$ cat config.mk
export PLATFORM = asap7
export DESIGN_NAME = pitch_scorer
export DESIGN_NICKNAME = d
export VERILOG_FILES = /design/src/rtl/pitch_scorer.sv
export SDC_FILE = /design/constraint.sdc
export NUM_CORES = 1
export LEC_CHECK = 0
export BUFFER_PORTS_ARGS = -buffer_cell BUFx3_ASAP7_75t_R
export CORE_UTILIZATION = 60
export CORNER = BC
export DETAILED_ROUTE_END_ITERATION = 8
export PLACE_DENSITY = 0.92
export RECOVER_POWER = 100
export SLEW_MARGIN = 20
export SYNTH_ARGS = -nofsm -noshare
export SYNTH_HDL_FRONTEND = slang
export SYNTH_SLANG_ARGS = --single-unit
$ cat constraint.sdc
# times in ps, capacitances in fF
create_clock -name clk -period 475 [get_ports clk]
set_input_delay 23.75 -clock clk [delete_from_list [all_inputs] [get_ports clk]]
set_output_delay 23.75 -clock clk [all_outputs]
set_load 0.5 [all_outputs]
$ cat src/rtl/pitch_scorer.sv
// Grades one sung/reference frequency pair per start pulse into a 0/1/4/7/10 score and keeps song totals.
// Define OCTAVE_FOLD_EN to fold the pair into a common octave before grading; otherwise octave errors score 0.
module pitch_scorer #(
  parameter int FREQ_W    = 15,
  parameter int MAX_OCT   = 8,
  parameter int TOL_SHIFT = 6,
  parameter int ACC_W     = 16
) (
  input  logic              clk,
  input  logic              rst,
  input  logic              enable,
  input  logic              start,
  input  logic              clear_acc,
  input  logic [FREQ_W-1:0] sung_freq_in,
  input  logic [FREQ_W-1:0] ref_freq_in,
  output logic              busy,
  output logic              done,
  output logic [3:0]        score,
  output logic              out_of_range,
  output logic [ACC_W-1:0]  total_score,
  output logic [ACC_W-1:0]  note_count
);

  localparam int SW = FREQ_W + MAX_OCT + 1;
  localparam int DW = SW + TOL_SHIFT;

  typedef enum logic [2:0] {IDLE, FOLD, DIFF, SCORE, DONE} state_t;

  state_t            r_state, w_next;
  logic [SW-1:0]     r_s, r_r, r_d, r_base;
  logic              r_invalid, r_done, r_oor;
  logic [3:0]        r_score;
  logic [ACC_W-1:0]  r_total, r_count;

  logic              w_sample, w_set_invalid;
  logic [SW-1:0]     w_d, w_base;
  logic [DW-1:0]     w_dx, w_bx;
  logic [3:0]        w_score;
  logic [ACC_W:0]    w_tot_sum;
  logic [ACC_W-1:0]  w_tot_sat, w_cnt_sat;

`ifdef OCTAVE_FOLD_EN
  localparam int KW = $clog2(MAX_OCT + 1);
  localparam logic [KW-1:0] K_MAX = KW'(MAX_OCT);

  logic [KW-1:0]     r_k;
  logic              w_shift_r, w_shift_s;
  logic [SW-1:0]     w_r2, w_s2, w_d1, w_d2;

  // Doubling cannot overflow: s/r never exceed FREQ_W+MAX_OCT significant bits.
  assign w_r2 = r_r << 1;
  assign w_s2 = r_s << 1;
`endif

  // NOTE: every signal written here gets a default first, so no path can infer a latch.
  always_comb begin
    w_next        = r_state;
    w_sample      = 1'b0;
    w_set_invalid = 1'b0;
`ifdef OCTAVE_FOLD_EN
    w_shift_r     = 1'b0;
    w_shift_s     = 1'b0;
`endif
    case (r_state)
      IDLE: begin
        if (start) begin
          w_sample = 1'b1;
          w_next   = FOLD;
        end
      end
      FOLD: begin
        if (r_s == '0 || r_r == '0) begin
          w_set_invalid = 1'b1;
          w_next        = DIFF;
        end
`ifdef OCTAVE_FOLD_EN
        else if (r_s >= w_r2) begin
          if (r_k == K_MAX) begin
            w_set_invalid = 1'b1;
            w_next        = DIFF;
          end else begin
            w_shift_r = 1'b1;
          end
        end else if (r_r >= w_s2) begin
          if (r_k == K_MAX) begin
            w_set_invalid = 1'b1;
            w_next        = DIFF;
          end else begin
            w_shift_s = 1'b1;
          end
        end
`endif
        else begin
          w_next = DIFF;
        end
      end
      DIFF:    w_next = SCORE;
      SCORE:   w_next = DONE;
      DONE:    w_next = IDLE;
      default: w_next = IDLE;
    endcase
  end

  // Error against the nearer of the two neighbouring octave images when folding.
  always_comb begin
`ifdef OCTAVE_FOLD_EN
    if (r_s >= r_r) begin
      w_d1   = r_s - r_r;
      w_d2   = w_r2 - r_s;
      w_base = r_r;
    end else begin
      w_d1   = r_r - r_s;
      w_d2   = w_s2 - r_r;
      w_base = r_s;
    end
    w_d = (w_d1 < w_d2) ? w_d1 : w_d2;
`else
    w_d    = (r_s >= r_r) ? (r_s - r_r) : (r_r - r_s);
    w_base = r_r;
`endif
  end

  assign w_dx = DW'(r_d);
  assign w_bx = DW'(r_base);

  always_comb begin
    w_score = 4'd0;
    if (r_invalid)                               w_score = 4'd0;
    else if ((w_dx << TOL_SHIFT)       <= w_bx)  w_score = 4'd10;
    else if ((w_dx << (TOL_SHIFT - 1)) <= w_bx)  w_score = 4'd7;
    else if ((w_dx << (TOL_SHIFT - 2)) <= w_bx)  w_score = 4'd4;
    else if ((w_dx << (TOL_SHIFT - 3)) <= w_bx)  w_score = 4'd1;
  end

  assign w_tot_sum = {1'b0, r_total} + {{(ACC_W - 3){1'b0}}, r_score};
  assign w_tot_sat = w_tot_sum[ACC_W] ? '1 : w_tot_sum[ACC_W-1:0];
  assign w_cnt_sat = (&r_count) ? r_count : r_count + ACC_W'(1);

  // NOTE: sequential state uses non-blocking assignments only; the reset is asynchronous.
  always_ff @(posedge clk or posedge rst) begin
    if (rst) begin
      r_state   <= IDLE;
      r_s       <= '0;
      r_r       <= '0;
      r_d       <= '0;
      r_base    <= '0;
      r_invalid <= 1'b0;
      r_done    <= 1'b0;
      r_oor     <= 1'b0;
      r_score   <= '0;
      r_total   <= '0;
      r_count   <= '0;
`ifdef OCTAVE_FOLD_EN
      r_k       <= '0;
`endif
    end else if (enable) begin
      r_state <= w_next;
      r_done  <= (r_state == DONE);

      if (w_sample) begin
        r_s       <= SW'(sung_freq_in);
        r_r       <= SW'(ref_freq_in);
        r_invalid <= 1'b0;
`ifdef OCTAVE_FOLD_EN
        r_k       <= '0;
`endif
      end
      if (w_set_invalid) r_invalid <= 1'b1;
`ifdef OCTAVE_FOLD_EN
      if (w_shift_r) begin
        r_r <= w_r2;
        r_k <= r_k + KW'(1);
      end
      if (w_shift_s) begin
        r_s <= w_s2;
        r_k <= r_k + KW'(1);
      end
`endif

      if (r_state == DIFF) begin
        r_d    <= w_d;
        r_base <= w_base;
      end
      if (r_state == SCORE) begin
        r_score <= w_score;
        r_oor   <= r_invalid;
      end

      // A clear arriving with a finished note restarts the totals from that note.
      if (clear_acc && r_state == DONE) begin
        r_total <= ACC_W'(r_score);
        r_count <= ACC_W'(1);
      end else if (clear_acc) begin
        r_total <= '0;
        r_count <= '0;
      end else if (r_state == DONE) begin
        r_total <= w_tot_sat;
        r_count <= w_cnt_sat;
      end
    end
  end

  // The done flag holds while stalled and is masked, so it reappears once enable returns.
  assign done         = r_done & enable;
  assign busy         = (r_state != IDLE);
  assign score        = r_score;
  assign out_of_range = r_oor;
  assign total_score  = r_total;
  assign note_count   = r_count;

endmodule

==> impl_metrics.py, run 1 <==
metrics = {
    "outcome": {
        "status": "finished clean",
    },
    "pwr": {
        "p_leak_nw": 62.3,
        "power_density_mw_per_mm2": 19700,
        "finalPower_w": 0.00232,
        "vdd_drop_max_uv": 5310,
    },
    "logic_synthesis": {
        "synthFlopType": "DFFASRHQNx1",
        "synth_largest_area_cell": "DFFASRHQNx1",
        "ys_seq_area_share_pct": 37.3,
        "synth.avg_cell_area_um2": 0.133,
        "synthTopCellsByArea": "DFFASRHQNx1 37%, OA21x2 8.2%, AO21x1 8.0%",
        "syn_inst": 755,
        "yosysWarnings": 1,
        "ys_ff_latch": 99,
        "synth_top_cell_area_share_pct": 37.3,
        "async_flop_share_pct": 100,
        "synthTopCellsByCount": "106 x INVx1, 99 x DFFASRHQNx1, 92 x AO21x1, 81 x OA21x2, 63 x NAND2x1",
        "synth.cell_area_um2": 100,
        "ys_types": 44,
        "yosysMostFrequentCell": "INVx1",
    },
    "timing": {
        "drv_slew": 0,
        "relSlewSlack_pct": 44.1,
        "period_share_pct": 79.5,
        "hold_violations": 0,
        "fin_tns_setup_ps": 0,
        "setup_viol": 0,
        "tightestPinTransition_ps": 179,
        "clock_skew_ps": 4.40,
        "whs_ps": 8.20,
        "rsz0062_at_grt": "no",
        "post-route-min-period_ps": 378,
        "clock.fmax_mhz": 2650,
    },
    "clock_network": {
        "cts_max_path_buffers": 2,
        "cts_root_buffer": "BUFx4",
        "path_clk_slew_ps": 23,
        "clock_latency_ps": 50,
        "numCtsBuffers": 9,
        "cts_tree": "done",
        "cts_resized": 0,
        "clock_sinks": 99,
        "htreeDepth": 3,
        "post-cts-setup-buffer-count": 0,
    },
    "global_routing": {
        "grt_pass1_wl_um": 3310,
        "globalRouteOverflowTotal": 0,
        "grt_max_degree": 73,
        "grt_pass1_vias": 7002,
        "track_usage_pct": 11.0,
    },
    "floorplanning": {
        "dieArea_um2": 223,
        "die_x_um": 14.9,
        "rows": 47,
        "core_area_um2": 164,
        "initial_core_util_pct": 61.4,
        "num_io_pins": 74,
        "die_h_um": 14.9,
    },
    "worst_setup_path": {
        "start_kind": "register",
        "endpoint_kind": "register",
        "arrival_ps": 417,
        "reg2reg_from": "score[0]",
        "path_class": "reg -> reg",
        "cp_max_fo": 6,
        "critPathLaunch": "score[0]",
        "worstPathRequired_ps": 514,
    },
    "layout": {
        "syn_to_final_growth_pct": 17.4,
        "postLayoutCoreUtil_pct": 72.0,
        "nets": 1013,
        "final_area_um2": 118,
        "layout-drive-gt1-share_pct": 38.4,
        "antenna-diode-count": 0,
    },
    "routing": {
        "drc": 0,
        "ant_nets": 0,
        "wl_um": 2030,
        "drtIter0Drc": 330,
        "firstDrtPassIters": 4,
        "num_vias": 7955,
        "viasPerCell": 7.41,
        "drt-wirelength-per-cell_um": 1.89,
    },
    "job": {
        "drv_cap": 0,
    },
    "placed_design": {
        "placement.cell_area_um2": 112,
        "io_buffers": 73,
        "hpwl_um": 1440,
        "globalplace.congestion": 0.585,
    },
    "min_path": {
        "hold_class": "in -> reg",
        "worstHoldStart": "ref_freq_in[0]",
    },
}
[layout by cell type, fill, tap and decap left out, types with 4 or more instances in the layout]
cell type / instances
BUFx2: 111
INVx1: 106
DFFASRHQNx1: 99
TIEHIx1: 99
AO21x1: 92
OA21x2: 81
NAND2x1: 64
AND2x2: 33
BUFx3: 33
XNOR2x2: 30
OA211x2: 23
AND3x1: 18
AO32x1: 17
OAI21x1: 16
MAJx2: 16
NOR2x1: 15
AND4x1: 12
AO22x1: 12
OR2x2: 11
OR3x1: 11
OR4x1: 10
BUFx4: 9
AO221x1: 7
AOI22x1: 5
AOI211x1: 5
OR3x2: 4
AOI21x1: 4
XOR2x2: 4
[sequential cells by signal, indices dropped and copies added, names as in the netlist]
register      flops
note_count       16
r_done            1
r_r              15
r_invalid         1
r_base           12
total_score      16
r_s              15
out_of_range      1
score             4
r_state           3
r_d              15
[final timing paths]
check / end / slack, ps / cells after the start
min reg2reg: total_score[15] / 43 / 1
max in group asynchronous: score[1] / 317 / 6
max: total_score[14] / 97 / 15
max reg2reg: total_score[14] / 97 / 15
min in group asynchronous: note_count[5] / 13 / 4
min: r_r[0] / 8 / 4
[cell families (layout without fill, tap and decap cells)]
| group | after synthesis | after routing | share of synthesized area (%) |
|---|---|---|---|
| AO/OA/AOI/OAI | 278 | 278 | 30.5 |
| XOR/XNOR | 35 | 35 | 5.60 |
| adder cells (fa/ha/maj) | 19 | 19 | 2.70 |
| buffers and inverters | 139 | 266 | 7.11 |
| flip-flops | 99 | 99 | 37.3 |
| other | 1 | 99 | 0.0435 |
| AND/OR/NAND/NOR | 184 | 184 | 16.7 |
[timing repair]
item	in CTS	in global routing
endpoints found under the setup margin	0	0
endpoints found under the hold margin	33	11
hold buffers	63	2
[stage by stage]
step	instances	setup WS (ps)
after floorplan	853	118
after global placement	991	108
after detailed placement	991	101
after CTS	1070	98.9
after global routing	1074	84.6
final	1074	97.3
[critical path: stages (launching register included)]
cell and delay (ps):
DFFASRHQNx1 48, OR2x2 22, FAx1 15, INVx1 12, FAx1 17, INVx1 12
FAx1 31, INVx1 17, OR4x1 33, OR2x2 24, OR4x1 42, INVx1 14
AND3x1 31, AND3x1 20, OA21x2 15, AO21x1 12
[layer usage]
| layer | vias to the layer above | wire (um) | global-route usage, % |
|---|---|---|---|
| M5 | 0 | 47 | 2.43 |
| M6 | 0 | 0 | 0 |
| M4 | 68 | 222 | 2.42 |
| M3 | 605 | 1060 | 23.1 |
| M7 | - | 0 | 0 |
| M2 | 4321 | 691 | 25.6 |
| M1 | 2961 | - | - |
[area by class of cell]
type / instances / area, um^2
Tap cell: 94 / 2.74
Clock inverter: 2 / 0.160
Inverter: 106 / 4.64
Tie cell: 99 / 4.33
Fill cell: 773 / 45.8
Multi-Input combinational cell: 516 / 55.7
Timing Repair Buffer: 144 / 11.0
Sequential cell: 99 / 37.5
Clock buffer: 14 / 1.91
[report_power, final]
part	switching, W	leakage, nW	total [W]	internal, W
logic	0.000648	49.3	0.00149	0.000843
registers	0.000184	11.3	0.000621	0.000437
clock network	0.000106	1.71	0.000210	0.000104
total	0.000937	62.3	0.00232	0.00138
Note: power is estimated with default switching activity, not from simulation.
==> run 2: changes to the inputs <==
- ABC_AREA: not set -> 1
- CORE_UTILIZATION: 60 -> 61
- PLACE_DENSITY: 0.92 -> 0.93
- clock period: 475 -> 370 ps (I/O delays scaled with it)
==> run 2 against run 1 <==
Effect of this change:
- highest routed layer unchanged
- largest cell class unchanged
- sequential power up 17%
- via count grew 8.9%
- hold slack better by 2.1 ps
- the flow now finishes with violations (max-capacitance violations, max-slew violations)
==> impl_metrics.py, run 2 <==
metrics = {
    "outcome": {
        "status": "complete, but fails checks",
        "violations": "max-capacitance violations, max-slew violations",
    },
    "placed_design": {
        "placement.cell_area_um2": 124,
        "globalplace.congestion": 0.577,
        "dp_cells": 1162,
        "hpwl_um": 1630,
        "io_buffers": 73,
    },
    "worst_setup_path": {
        "worstPathRequired_ps": 407,
        "arrival_ps": 385,
        "start_kind": "register",
        "path_class": "reg -> reg",
        "cpMostUsedCell": "NAND2x1",
        "reg2reg_from": "score[0]",
        "r2r_setup_slack_ps": 22,
        "crit_chain": "INVx1, NAND2x1, FAx1, INVx1, FAx1, INVx1, FAx1, NAND2x1, NOR2x1, NAND2x1, NOR2x1, AND3x1, AND3x1, NAND2x1, XOR2x2, AO21x1",
        "cp_max_fo": 6,
        "critPathBufInv": 3,
        "worst_path_max_delay_cell": "DFFASRHQNx1",
        "critPathTopFamily": "simple AND/OR/NAND/NOR gates",
        "critPathLaunch": "score[0]",
        "slowest_delay_ps": 52,
        "endpoint_kind": "register",
    },
    "layout": {
        "antenna-diode-count": 0,
        "final_area_um2": 130,
        "finalNonFillerCells": 1242,
        "fill_cells": 816,
        "nets": 1175,
        "layout-drive-gt1-share_pct": 25.9,
        "mostFrequentLayoutCells": "141 x INVx1, 118 x NOR2x1, 102 x BUFx2",
        "multiInputGateArea_um2": 65.4,
        "layout_commonest_cell": "INVx1",
        "seq_area_um2": 37.5,
        "syn_to_final_growth_pct": 14.5,
    },
    "timing": {
        "fin_tns_setup_ps": 0,
        "drv_slew": 53,
        "clock_skew_ps": 4.69,
        "hold_violations": 0,
        "post-route-min-period_ps": 348,
        "rsz0062_at_grt": "no",
        "relSlewSlack_pct": -3.59,
        "period_share_pct": 94.1,
        "setup_viol": 0,
        "tightestPinTransition_ps": 331,
        "clock.fmax_mhz": 2870,
    },
    "global_routing": {
        "track_usage_pct": 11.5,
        "grt_pass1_vias": 7873,
        "globalRouteOverflowTotal": 0,
        "grt_max_degree": 53,
        "grt_pass1_wl_um": 3740,
    },
    "routing": {
        "num_vias": 8662,
        "wl_um": 2260,
        "drtIter0Drc": 166,
        "ant_nets": 0,
        "drc": 0,
        "firstDrtPassIters": 4,
        "drt-wirelength-per-cell_um": 1.82,
        "viasPerCell": 6.97,
    },
    "logic_synthesis": {
        "yosysWarnings": 1,
        "synth_largest_area_cell": "DFFASRHQNx1",
        "yosysMostFrequentCell": "INVx1",
        "ys_ff_latch": 99,
        "synth.cell_area_um2": 114,
        "ys_seq_area_share_pct": 33.0,
        "syn_inst": 926,
        "synth.avg_cell_area_um2": 0.123,
        "synth_top_cell_area_share_pct": 33.0,
        "synthTopCellsByArea": "DFFASRHQNx1 33%, NOR2x1 8.9%, AO21x1 7.6%",
        "synthFlopType": "DFFASRHQNx1",
        "async_flop_share_pct": 100,
        "synthTopCellsByCount": "133 x INVx1, 115 x NOR2x1, 99 x AO21x1, 99 x DFFASRHQNx1, 97 x NAND2x1",
        "ys_types": 42,
    },
    "floorplanning": {
        "core_area_um2": 184,
        "dieArea_um2": 245,
        "rows": 50,
        "num_io_pins": 74,
        "die_h_um": 15.6,
        "die_x_um": 15.6,
        "initial_core_util_pct": 61.9,
    },
    "pwr": {
        "p_sw_w": 0.00156,
        "p_int_w": 0.00164,
        "vdd_drop_max_uv": 7560,
        "finalPower_w": 0.00319,
        "swShare_pct": 48.7,
        "p_leak_nw": 68.1,
        "p_seq_share_pct": 22.7,
        "power_density_mw_per_mm2": 24500,
        "p_clk_share_pct": 8.0,
        "pwr-share-comb_pct": 69.3,
    },
    "clock_network": {
        "clock_sinks": 99,
        "cts_resized": 0,
        "cts_tree": "done",
        "path_clk_slew_ps": 23,
        "ctsHoldBuffers": 63,
        "cts_root_buffer": "BUFx4",
        "numCtsBuffers": 9,
        "post-cts-setup-buffer-count": 0,
        "htreeDepth": 3,
        "cts_max_path_buffers": 2,
        "clock_latency_ps": 51,
    },
    "job": {
        "drv_cap": 1,
    },
    "min_path": {
        "worstHoldStart": "ref_freq_in[4]",
        "hold_class": "in -> reg",
    },
}
## run 2: cell types whose count changed after synthesis, sizes merged, moves of 9 or more
cell   previous run  this run
XOR2              4        31
OA21             81        24
XNOR2            31        10
OAI21            16        55
NOR2             15       124
INV             106       153
AO32             17         2
NAND2            64       102
OR2              12         3
AND3             18        44
OR3              15         1
OA211            23         6
AOI21             4        33
## run 2: final timing paths
kind / end / depth (start not counted)
worst min-delay path: r_r[4] / 5
min in group asynchronous: note_count[1] / 3
max in group asynchronous: r_r[10] / 4
worst max register to register: total_score[14] / 16
worst min register to register: r_invalid / 1
worst max-delay path: total_score[14] / 16
## run 2: cells by family (layout without fill, tap and decap cells)
group / count (synthesis) / after routing / share of synthesized area, %
AND/OR/NAND/NOR: 328 / 328 / 26.6
AO/OA/AOI/OAI: 248 / 248 / 23.3
buffers and inverters: 194 / 312 / 9.24
flip-flops: 99 / 99 / 33.0
XOR/XNOR: 41 / 41 / 5.82
adder cells (fa/ha/maj): 15 / 15 / 1.92
other: 1 / 99 / 0.0385
## run 2: power by group through the flow
stage | Clock [W] | Sequential, W | Combinational (W)
after floorplan | 0 | 0.000645 | 0.00212
after global placement | 0 | 0.000730 | 0.00216
after detailed placement | 0 | 0.000734 | 0.00219
after CTS | 0.000255 | 0.000724 | 0.00221
after global routing | 0.000267 | 0.000738 | 0.00231
final | 0.000255 | 0.000727 | 0.00221
## run 2: layout make-up
| cell class | count | share of cell area (%) |
|---|---|---|
| multi-input cells | 632 | 50.2 |
| clock inverters | 4 | 0.426 |
| clock buffers | 12 | 1.20 |
| tie cells | 99 | 3.33 |
| well taps | 100 | 2.24 |
| flip-flops and latches | 99 | 28.8 |
| inverters | 153 | 5.30 |
| repair buffers | 143 | 8.47 |
## run 2: worst min-delay path: stages
cell,delay (ps)
BUFx2,11
BUFx3,11
BUFx2,12
AND3x1,10
AO21x1,12
## run 2: per-stage QoR
step | util, % | setup WS, ps | hold WS [ps]
floorplan | - | 36.3 | 29.7
global placement | 67.7 | 32.6 | 38.0
detailed placement | 67.7 | 29.0 | 39.4
CTS | 71.3 | 22.9 | 4.34
global route | 70.9 | 7.64 | 7.89
finish | 70.9 | 21.7 | 10.2
## run 2: per-layer routing
layer	part of all wire, %	wire (um)	track usage [%]	up-vias
M2	34	759	27.0	4642
M7	0	0	0	-
M5	2.8	64	3.16	0
M4	12	264	2.01	71
M1	-	-	-	3306
M6	0	0	0	0
M3	52	1170	23.7	643
==> run 3: changes to the inputs <==
- CORE_UTILIZATION: 61 -> 55
- PLACE_DENSITY: 0.93 -> 0.89
- clock period: 370 -> 285 ps (I/O delays scaled with it)
==> run 3 against run 2 <==
Effect of this change:
- the flow finishes with violations (negative setup slack)
- setup slack lost 47 ps
- clock skew shrank 0.25 ps
- fmax grew 12%
- sequential share of layout area shrank 0.67 points
- global-route usage shrank 0.91 points
- hold slack lost 3.9 ps
- largest cell class unchanged
- clock power grew 32%
- final cell count grew 2.7%
==> impl_metrics.py, run 3 (synthesis gave the netlist of run 2 again) <==
metrics = {
    "outcome": {
        "status": "complete, but fails checks",
        "violations": "negative setup slack",
    },
    "worst_setup_path": {
        "start_kind": "register",
        "r2r_setup_slack_ps": -26,
        "crit_chain": "INVx1, NAND2x1, FAx1, INVx1, FAx1, INVx1, FAx1, NAND2x1, NOR2x1, NAND2x1, NOR2x1, AND3x4, AND3x4, NAND2x1, XOR2x2, AO21x1",
        "cp_max_fo": 4,
        "worst_path_max_delay_cell": "DFFASRHQNx1",
        "slowest_delay_ps": 46,
        "cpMostUsedCell": "NAND2x1",
        "path_class": "reg -> reg",
        "arrival_ps": 348,
        "worstPathRequired_ps": 322,
        "endpoint_kind": "register",
    },
    "placed_design": {
        "hpwl_um": 1670,
        "globalplace.congestion": 0.578,
        "io_buffers": 73,
    },
    "routing": {
        "viasPerCell": 6.83,
        "num_vias": 8716,
        "ant_nets": 0,
        "routed-wl-m4_um": 235,
        "drtIter0Drc": 183,
        "wl_m3_um": 1170,
        "m2_length_um": 789,
        "drc": 0,
        "drt-wirelength-per-cell_um": 1.77,
        "wl_um": 2260,
        "firstDrtPassIters": 4,
    },
    "timing": {
        "hold_violations": 0,
        "tightestPinTransition_ps": 210,
        "period_share_pct": 109,
        "clock.fmax_mhz": 3220,
        "setup_viol": 17,
        "relSlewSlack_pct": 34.4,
        "post-route-min-period_ps": 311,
        "drv_slew": 0,
        "fin_tns_setup_ps": -288,
        "clock_skew_ps": 4.44,
        "layout_setup_ws_ps": -25.7,
        "rsz0062_at_grt": "yes",
    },
    "floorplanning": {
        "rows": 52,
        "initial_core_util_pct": 56.6,
        "core_area_um2": 201,
        "die_h_um": 16.4,
        "num_io_pins": 74,
        "die_x_um": 16.4,
        "dieArea_um2": 268,
    },
    "layout": {
        "nets": 1205,
        "layout_commonest_cell": "INVx1",
        "antenna-diode-count": 0,
        "mostFrequentLayoutCells": "139 x INVx1, 115 x NOR2x1, 103 x BUFx2",
        "fill_cells": 913,
        "syn_to_final_growth_pct": 17.3,
        "multiInputGateArea_um2": 65.8,
        "layout-drive-gt1-share_pct": 28.5,
        "seq_area_um2": 37.5,
    },
    "clock_network": {
        "htreeDepth": 3,
        "cts_max_path_buffers": 2,
        "numCtsBuffers": 9,
        "cts_root_buffer": "BUFx4",
        "clock_sinks": 99,
        "clock_latency_ps": 51,
        "path_clk_slew_ps": 21,
        "cts_tree": "done",
    },
    "pwr": {
        "finalPower_w": 0.00421,
        "vdd_drop_max_uv": 9370,
        "p_leak_nw": 71.5,
        "power_density_mw_per_mm2": 31600,
    },
    "global_routing": {
        "track_usage_pct": 10.6,
        "globalRouteOverflowTotal": 0,
        "grt_max_degree": 39,
        "grt_pass1_vias": 8011,
        "grt_pass1_wl_um": 3760,
    },
    "job": {
        "drv_cap": 0,
    },
    "min_path": {
        "hold_class": "in -> reg",
    },
}
==> run 3: changes by cell type in the layout (fill, tap and decap cells not counted), sizes merged <==
cell     before  now
BUF         155  187
CKINVDC       1    0
INV         156  155
==> run 3: metal layers <==
layer,share of wire [%],GRT usage [%]
M6,0,0
M2,35,25.1
M3,52,22.0
M4,10,1.64
M7,0,0
M5,2.8,2.71
==> run 3: critical path: cells and delay by family (launching register included) <==
family | cells | cell delay (ps)
simple gates | 8 | 127
fa+ha+maj | 3 | 48
flops | 1 | 46
buf+inv | 3 | 38
xor+xnor | 1 | 25
compound gates | 1 | 13
==> run 3: cell type report <==
type,count,share of cell area [%]
Clock buffer,14,1.36
Clock inverter,2,0.131
Inverter,153,5.20
Multi-Input combinational cell,632,49.4
Sequential cell,99,28.2
Tap cell,104,2.28
Tie cell,99,3.25
Timing Repair Buffer,173,10.2
==> run 3: where the power goes <==
| group | internal [W] | switching [W] |
|---|---|---|
| clock | 0.000163 | 0.000173 |
| combinational | 0.00135 | 0.00160 |
| sequential | 0.000667 | 0.000253 |
| total | 0.00218 | 0.00203 |
==> run 3: metrics by stage <==
step	setup WS, ps	area, um^2	instances	hold slack, ps	utilization, %
floorplan	-44.8	118	1024	25.4	-
global placement	-18.4	126	1187	36.6	63.0
detailed placement	-25.3	126	1187	36.8	63.0
CTS	-23.4	134	1273	4.45	66.6
global route	-37.0	133	1276	4.42	66.3
finish	-25.7	133	1276	6.31	66.3
==> run 3: timing repair <==
item | CTS | global route
setup buffers | 4 | 3
hold buffers | 66 | 0
gates resized for setup | 2 | 1
endpoints found under the setup margin | 15 | 20
pin swaps | 3 | 5
endpoints found under the hold margin | 68 | 0
==> run 3: final timing paths <==
kind,from,endpoint,cells past startpoint
setup / recovery,score[0],total_score[14],16
hold / removal,enable,r_invalid,5
setup reg to reg,score[0],total_score[14],16
hold reg to reg,total_score[11],total_score[11],1
max in group asynchronous,rst,r_s[2],5
min in group asynchronous,rst,note_count[14],4
